--- config.mk ---
export PLATFORM = ihp-sg13g2
export DESIGN_NAME = strobe_interval_cnt
export DESIGN_NICKNAME = d
export VERILOG_FILES = /design/src/rtl/strobe_interval_cnt.sv
export SDC_FILE = /design/constraint.sdc
export NUM_CORES = 1
export LEC_CHECK = 0
export BUFFER_PORTS_ARGS = -buffer_cell sg13g2_buf_4
export CAP_MARGIN = 30
export CORE_AREA = 30 30 93 96
export DETAILED_ROUTE_END_ITERATION = 6
export DIE_AREA = 0 0 123 126
export GPL_TIMING_DRIVEN = 1
export HOLD_SLACK_MARGIN = 0.02
export PLACE_DENSITY = 0.3
export SYNTH_ARGS = -nofsm -noshare
export SYNTH_HDL_FRONTEND = slang
export SYNTH_SLANG_ARGS = --single-unit
--- constraint.sdc ---
create_clock -name clk -period 0.8 [get_ports clk]
set_input_delay 0.16 -clock clk [delete_from_list [all_inputs] [get_ports clk]]
set_output_delay 0.16 -clock clk [all_outputs]
set_load 0.02 [all_outputs]
--- src/rtl/strobe_interval_cnt.sv ---
// Saturating interval counter: cycles since the last strobe, plus timeout flag.
module strobe_interval_cnt #(
  parameter int unsigned MAX_CNT = 4,
  parameter int unsigned CNT_W   = 3
) (
  input  logic             clk,
  input  logic             rst,
  input  logic             strobe_in,
  output logic [CNT_W-1:0] cnt,
  output logic             timeout
);

  localparam logic [CNT_W-1:0] SAT = CNT_W'(MAX_CNT);

  logic [CNT_W-1:0] r_cnt;

  // Restart at 1 on a strobe, otherwise count up and hold at saturation.
  always_ff @(posedge clk) begin
    if (rst) begin
      r_cnt <= '0;
    end else if (strobe_in) begin
      r_cnt <= CNT_W'(1);
    end else if (r_cnt != SAT) begin
      r_cnt <= r_cnt + CNT_W'(1);
    end
  end

  // A saturated count with no strobe this cycle means the strobe is overdue.
  assign cnt     = r_cnt;
  assign timeout = (r_cnt == SAT) && !strobe_in;

endmodule : strobe_interval_cnt

--- ihp-sg13g2_excerpts/config.mk ---
# Some lines of ihp-sg13g2/config.mk
# The design's config.mk overrides what is set with ?=.
export DONT_USE_CELLS += \
sg13g2_lgcp_1 \
sg13g2_sighold \
sg13g2_slgcp_1 \
sg13g2_dfrbp_2
export IO_PLACER_V ?= Metal2
export IO_PLACER_H ?= Metal3
export MIN_ROUTING_LAYER    ?= Metal2
export MAX_ROUTING_LAYER    ?= Metal5
--- ihp-sg13g2_excerpts/tech.lef ---
# Some lines of ihp-sg13g2/lef/sg13g2_tech.lef
LAYER Metal2
  TYPE ROUTING ;
  DIRECTION VERTICAL ;
  PITCH 0.48 ;
  WIDTH 0.20 ;
END Metal2
LAYER Metal3
  TYPE ROUTING ;
  DIRECTION HORIZONTAL ;
  PITCH 0.42 ;
  WIDTH 0.20 ;
END Metal3
LAYER Metal4
  TYPE ROUTING ;
  DIRECTION VERTICAL ;
  PITCH 0.48 ;
  WIDTH 0.20 ;
END Metal4
LAYER Metal5
  TYPE ROUTING ;
  DIRECTION HORIZONTAL ;
  PITCH 0.42 ;
  WIDTH 0.20 ;
END Metal5
# Some lines of ihp-sg13g2/lef/sg13g2_stdcell.lef
SITE CoreSite
  CLASS CORE ;
  SIZE 0.48 BY 3.78 ;
END CoreSite
--- ihp-sg13g2_excerpts/setRC.tcl ---
# Some lines of ihp-sg13g2/setRC.tcl
# kohm/um and pF/um, for estimates until the routed wires are extracted.
set_layer_rc -layer Metal2 -resistance 2.53519E-03 -capacitance 1.69121E-04
set_layer_rc -layer Metal3 -resistance 1.54329E-03 -capacitance 1.82832E-04
set_layer_rc -layer Metal4 -resistance 6.31424E-04 -capacitance 1.66454E-04
set_layer_rc -layer Metal5 -resistance 6.84051E-04 -capacitance 8.57431E-05
set_wire_rc -signal -resistance 2.07259E-03 -capacitance 1.73072E-04
set_wire_rc -clock -resistance 2.48603E-03 -capacitance 1.44812E-04
--- ihp-sg13g2_excerpts/cells.lib ---
/* An excerpt, not the whole library; the values are those that the flow read. It holds, for a
   selection of cell families, the type with the most instances after synthesis. It also covers part
   of the worst setup path after synthesis. Some of that path's arcs have their delay table, in
   full. Other cells, attributes and tables are omitted. */
/* ihp-sg13g2/lib/sg13g2_stdcell_typ_1p20V_25C.lib */
library (sg13g2_stdcell_typ_1p20V_25C) {
  delay_model : table_lookup;
  capacitive_load_unit (1,pf);
  leakage_power_unit : "1pW";
  time_unit : "1ns";
  voltage_unit : "1V";
  nom_temperature : 25;
  nom_voltage : 1.2;
  operating_conditions (sg13g2_stdcell_typ_1p20V_25C) {
    process : 1;
    temperature : 25;
    voltage : 1.2;
  }
  lu_table_template (TIMING_DELAY_7x7ds1) {
    variable_1 : input_net_transition;
    variable_2 : total_output_net_capacitance;
  }
  cell (sg13g2_dfrbpq_1) {
    area : 48.9888;
    cell_leakage_power : 510.516;
    pin (Q) {
      direction : "output";
      function : "IQ";
      timing () {
        related_pin : "CLK";
        timing_sense : non_unate;
        timing_type : rising_edge;
        cell_fall (TIMING_DELAY_7x7ds1) {
          index_1 ("0.0186, 0.0966, 0.174, 0.3294, 0.6408, 1.263, 2.5074");
          index_2 ("0.001, 0.0234, 0.039, 0.0648, 0.108, 0.18, 0.3");
          values ( \
            "0.154285, 0.209118, 0.243731, 0.300859, 0.396453, 0.555453, 0.820278", \
            "0.191894, 0.246853, 0.281603, 0.338701, 0.434144, 0.593605, 0.857955", \
            "0.217177, 0.272107, 0.306819, 0.363899, 0.459339, 0.618299, 0.883161", \
            "0.253708, 0.308658, 0.343414, 0.400468, 0.495945, 0.654813, 0.919667", \
            "0.304544, 0.359502, 0.394272, 0.451322, 0.546755, 0.705678, 0.97054", \
            "0.373717, 0.428682, 0.463415, 0.520528, 0.615938, 0.774976, 1.03977", \
            "0.460282, 0.51517, 0.549932, 0.607023, 0.702482, 0.861511, 1.12629" \
          );
        }
      }
    }
    pin (CLK) {
      direction : "input";
      capacitance : 0.00276968;
    }
    pin (D) {
      direction : "input";
      capacitance : 0.00141962;
    }
    pin (RESET_B) {
      direction : "input";
      capacitance : 0.00508666;
    }
    ff (IQ,IQN) {
      clear : "RESET_B'";
      clocked_on : "CLK";
      next_state : "D";
    }
  }
  cell (sg13g2_nand2_2) {
    area : 10.8864;
    cell_leakage_power : 160.595;
    pin (Y) {
      direction : "output";
      function : "!(A*B)";
    }
    pin (A) {
      direction : "input";
      capacitance : 0.00559162;
    }
    pin (B) {
      direction : "input";
      capacitance : 0.00571313;
    }
  }
  cell (sg13g2_nand2b_1) {
    area : 9.072;
    pin (Y) {
      direction : "output";
      function : "!(!A_N*B)";
      timing () {
        related_pin : "A_N";
        timing_sense : positive_unate;
        timing_type : combinational;
        cell_fall (TIMING_DELAY_7x7ds1) {
          index_1 ("0.0186, 0.0966, 0.174, 0.3294, 0.6408, 1.263, 2.5074");
          index_2 ("0.001, 0.0234, 0.039, 0.0648, 0.108, 0.18, 0.3");
          values ( \
            "0.0626503, 0.158686, 0.222765, 0.32854, 0.505194, 0.799829, 1.29049", \
            "0.0948581, 0.191487, 0.25572, 0.361616, 0.538731, 0.83314, 1.32399", \
            "0.11484, 0.211766, 0.276001, 0.381948, 0.558875, 0.853438, 1.34449", \
            "0.142651, 0.240671, 0.305152, 0.411212, 0.588038, 0.882696, 1.37386", \
            "0.179495, 0.280579, 0.34457, 0.450354, 0.627321, 0.922105, 1.41301", \
            "0.224471, 0.333789, 0.397423, 0.502937, 0.67897, 0.973889, 1.46451", \
            "0.27708, 0.403655, 0.467955, 0.573956, 0.750569, 1.04411, 1.53455" \
          );
        }
      }
    }
    pin (A_N) {
      direction : "input";
      capacitance : 0.00224218;
    }
    pin (B) {
      direction : "input";
      capacitance : 0.00302537;
    }
  }
  cell (sg13g2_nor3_1) {
    area : 9.072;
    cell_leakage_power : 95.0841;
    pin (Y) {
      direction : "output";
      function : "!(A+B+C)";
      timing () {
        related_pin : "C";
        timing_sense : negative_unate;
        timing_type : combinational;
        cell_rise (TIMING_DELAY_7x7ds1) {
          index_1 ("0.0186, 0.0966, 0.174, 0.3294, 0.6408, 1.263, 2.5074");
          index_2 ("0.001, 0.0234, 0.039, 0.0648, 0.108, 0.18, 0.3");
          values ( \
            "0.05497, 0.255903, 0.392517, 0.618077, 0.995398, 1.62475, 2.67217", \
            "0.079928, 0.28532, 0.42247, 0.648649, 1.02742, 1.6559, 2.70405", \
            "0.0963977, 0.315647, 0.452484, 0.678887, 1.0568, 1.68655, 2.73439", \
            "0.11943, 0.375461, 0.516709, 0.74326, 1.12112, 1.75048, 2.79877", \
            "0.152682, 0.473243, 0.633798, 0.873176, 1.25466, 1.88333, 2.93113", \
            "0.200094, 0.611651, 0.809913, 1.09075, 1.50509, 2.14683, 3.19143", \
            "0.268871, 0.802406, 1.05985, 1.41127, 1.91209, 2.6306, 3.7215" \
          );
        }
      }
    }
    pin (A) {
      direction : "input";
      capacitance : 0.00301098;
    }
    pin (B) {
      direction : "input";
      capacitance : 0.00302226;
    }
    pin (C) {
      direction : "input";
      capacitance : 0.00289876;
    }
  }
  cell (sg13g2_xnor2_1) {
    area : 14.5152;
    cell_leakage_power : 194.767;
    pin (Y) {
      direction : "output";
      function : "!(A^B)";
    }
    pin (A) {
      direction : "input";
      capacitance : 0.00562179;
    }
    pin (B) {
      direction : "input";
      capacitance : 0.00508831;
    }
  }
}
-- Use of the excerpt's cells after synthesis
- cells by type (cell ; number ; area (µm²)):
    dfrbpq_1 ; 3 ; 147.0
    nor3_1 ; 2 ; 18.1
    xnor2_1 ; 1 ; 14.5
    nand2_2 ; 1 ; 10.9
    nand2b_1 ; 1 ; 9.1
    types not in the excerpt (6) ; 6 ; 59.9
    total ; 14 ; 259.5

-- Slew, load and delay along the worst setup path after synthesis
No wires, ideal clock.
- path type: reg2out
- launch clock arrival: 0.0000 ns
- arcs (cell ; arc ; edge in and out ; input transition (ns) ; load capacitance (pF) ; arc delay (ns)):
    dfrbpq_1 ; CLK->Q ; rise->fall ; 0.0000 ; 0.0333 ; 0.2221
    nand2b_1 ; A_N->Y ; fall->fall ; 0.1081 ; 0.0058 ; 0.1186
    nor3_1 ; C->Y ; fall->rise ; 0.0587 ; 0.0200 ; 0.2402
- arrival time: 0.5809 ns
- required time: 0.6400 ns
- slack: 0.0591 ns

==> flow_metrics.env <==
export IMPL_cts_max_path_buffers=2
export IMPL_vias=140
export IMPL_use_metal4_pct=0
export IMPL_finalWorstSetupSlack_ns=0.01454
export IMPL_cts_hold_buf=0
export IMPL_grt_max_degree=6
export IMPL_synth_flop_cell="dfrbpq_1"
export IMPL_h_tree_depth=1
export IMPL_drive_above_1_share_pct=48.39
export IMPL_path_class="flop to primary output"
export IMPL_vias_per_cell=4.516
export IMPL_cp_data_arrival_time_ns=0.63
export IMPL_track_usage_pct=0.8505
export IMPL_relSlewSlack_pct=95.06
export IMPL_drt_wl_total_um=755
export IMPL_wl_metal3_um=465
export IMPL_finalCritPeriodShare_pct=98.18
export IMPL_setup_tns_final_ns=0
export IMPL_synth_area_leaders="dfrbpq_1 (57%), nor3_1 (7.0%), nor3_2 (6.3%)"
export IMPL_ys_seq_elements=3
export IMPL_cts_clk_slew_worst_paths_ns=0.03
export IMPL_setup_violations=0
export IMPL_antenna_found_initial=0
export IMPL_synth_distinct_cells=11
export IMPL_crit_fanout=3
export IMPL_area_growth_pct=75.52
export IMPL_die_h_um=126
export IMPL_status="finished clean"
export IMPL_start_util_pct=6.471
export IMPL_cp_start_kind="flop"
export IMPL_fin_util_pct=11.36
export IMPL_yosysMostFrequentCell="dfrbpq_1"
export IMPL_required_ns=0.64
export IMPL_use_metal2_pct=1.793
export IMPL_dpl_worst_slack_ns=0.1220
export IMPL_ant_nets=0
export IMPL_maxCapViolCount=0
export IMPL_synth_top_cell_area_share_pct=56.64
export IMPL_gp_congestion=0.4945
export IMPL_clock_skew_ns=0.007029
export IMPL_drv_fanout=0
export IMPL_routedWlPerCell_um=24.35
export IMPL_vdd_drop_max_v=0.002817
export IMPL_final_nets=35
export IMPL_insertedDiodeCount=0
export IMPL_root_buffer="buf_2"
export IMPL_synthCells=14
export IMPL_slew_violations=0
export IMPL_die_w_um=123
export IMPL_p_leak_nw=223.3
export IMPL_tapCellCount=0
export IMPL_core_area_um2=4010
export IMPL_wl_metal2_um=289
export IMPL_pwr_density_cell_nw_per_um2=832.4
export IMPL_yosysWarnings=1
export IMPL_grt_util_metal3_pct=1.621
export IMPL_worst_pin_slew_ns=0.1239
export IMPL_grt_overflow=0
export IMPL_drtPass1Iterations=2
export IMPL_hpwl_um=567.3
export IMPL_rsz0062_at_grt="yes"
export IMPL_netlist_area_um2=259.5
export IMPL_num_rows=17
export IMPL_avgSynthCellArea_um2=18.53
export IMPL_synth_top_cell_by_area="dfrbpq_1"
export IMPL_clock_sinks=3
export IMPL_largest_reg_flops=3
export IMPL_grt_pass1_wl_um=1173
export IMPL_hold_viol=0
export IMPL_cts_tree="done"
export IMPL_clock_fmax_ghz=1.273
export IMPL_drcViolationCount=0
export IMPL_numPortBuffers=6
export IMPL_metal4WireLength_um=0
export IMPL_netlist_top_cells_count="dfrbpq_1 (3), nor3_1 (2)"
export IMPL_grt_busiest_layer="Metal2"
export IMPL_detail_route_iter0_violations=2
export IMPL_endpoint_kind="primary output"
export IMPL_synth_seq_area_share_pct=56.64
export IMPL_clock_latency_ns=0.14
export IMPL_grt_pass1_vias=160
export IMPL_ios=7
export IMPL_worstHoldPathType="primary input to flop"
export IMPL_hold_ws_ns=0.1580
export IMPL_die_area_um2=15500
export IMPL_numCtsBuffers=3
export IMPL_finalCriticalPeriod_ns=0.7855
[worst max-delay path, cell delays in order (launching register included)]
cell and delay [ns]:
dfrbpq_2 0.19, nand2b_1 0.09, nor3_2 0.10, buf_8 0.10
[per-stage QoR]
stage / area (um2) / cells / power [W]
2_1_floorplan: 274.0 / 16 / 0.0002297
3_3_place_gp: 368.3 / 23 / 0.0002515
4_1_cts: 439.1 / 31 / 0.0003810
3_5_place_dp: 368.3 / 23 / 0.0002500
6_report: 455.4 / 31 / 0.0003791
5_1_grt: 455.4 / 31 / 0.0003967
[power by group]
group          switching, W  total (W)  internal, W
combinational     0.0000178  0.0000363    0.0000185
clock             0.0000507   0.000128    0.0000769
sequential       0.00000468   0.000215     0.000210
total             0.0000732   0.000379     0.000306
[placed cells by master, fill, tap and decap left out]
cell	instances
a21oi_2	1
buf_1	4
buf_2	4
buf_4	5
buf_8	1
dfrbpq_1	2
dfrbpq_2	1
inv_1	2
nand2_2	1
nand2b_1	1
nor2_1	1
nor3_1	1
nor3_2	2
tiehi	3
xnor2_1	1
xor2_1	1
[repair_timing]
item                       in CTS  in global routing
resized for setup               2                  3
setup buffers                   4                  1
setup endpoints to repair       1                  2
[cell families (layout without fill, tap and decap cells)]
kind of cell    count (synthesis)  in the layout  share of synthesized area, %
simple gates                    6              6                         23.78
flops                           3              3                         56.64
xor+xnor                        2              2                         11.19
other cells                     1              3                         2.797
compound gates                  1              1                         3.497
buf+inv                         1             16                         2.098
[worst paths after layout]
check / slack (ns) / to / depth (start not counted) / start
setup / recovery: 0.01 / timeout / 3 / cnt[2]
hold / removal: 0.16 / cnt[2] / 2 / rst
setup reg to reg: 0.09 / cnt[0] / 6 / cnt[2]
hold reg to reg: 0.36 / cnt[2] / 2 / cnt[2]
[cell type report]
type,count,area [um2]
Multi-Input combinational cell,9,112.5
Inverter,1,5.443
Clock buffer,3,27.22
Sequential cell,3,148.8
Fill cell,308,3554
Tie cell,3,21.77
Clock inverter,1,5.443
Timing Repair Buffer,11,134.3
[metal layers]
| layer | vias to the layer above | part of all wire (%) |
|---|---|---|
| Metal1 | 77 | - |
| Metal2 | 63 | 38 |
| Metal3 | 0 | 62 |
| Metal4 | 0 | 0 |
| Metal5 | - | 0 |
Note: power is estimated with default switching activity, not from simulation.
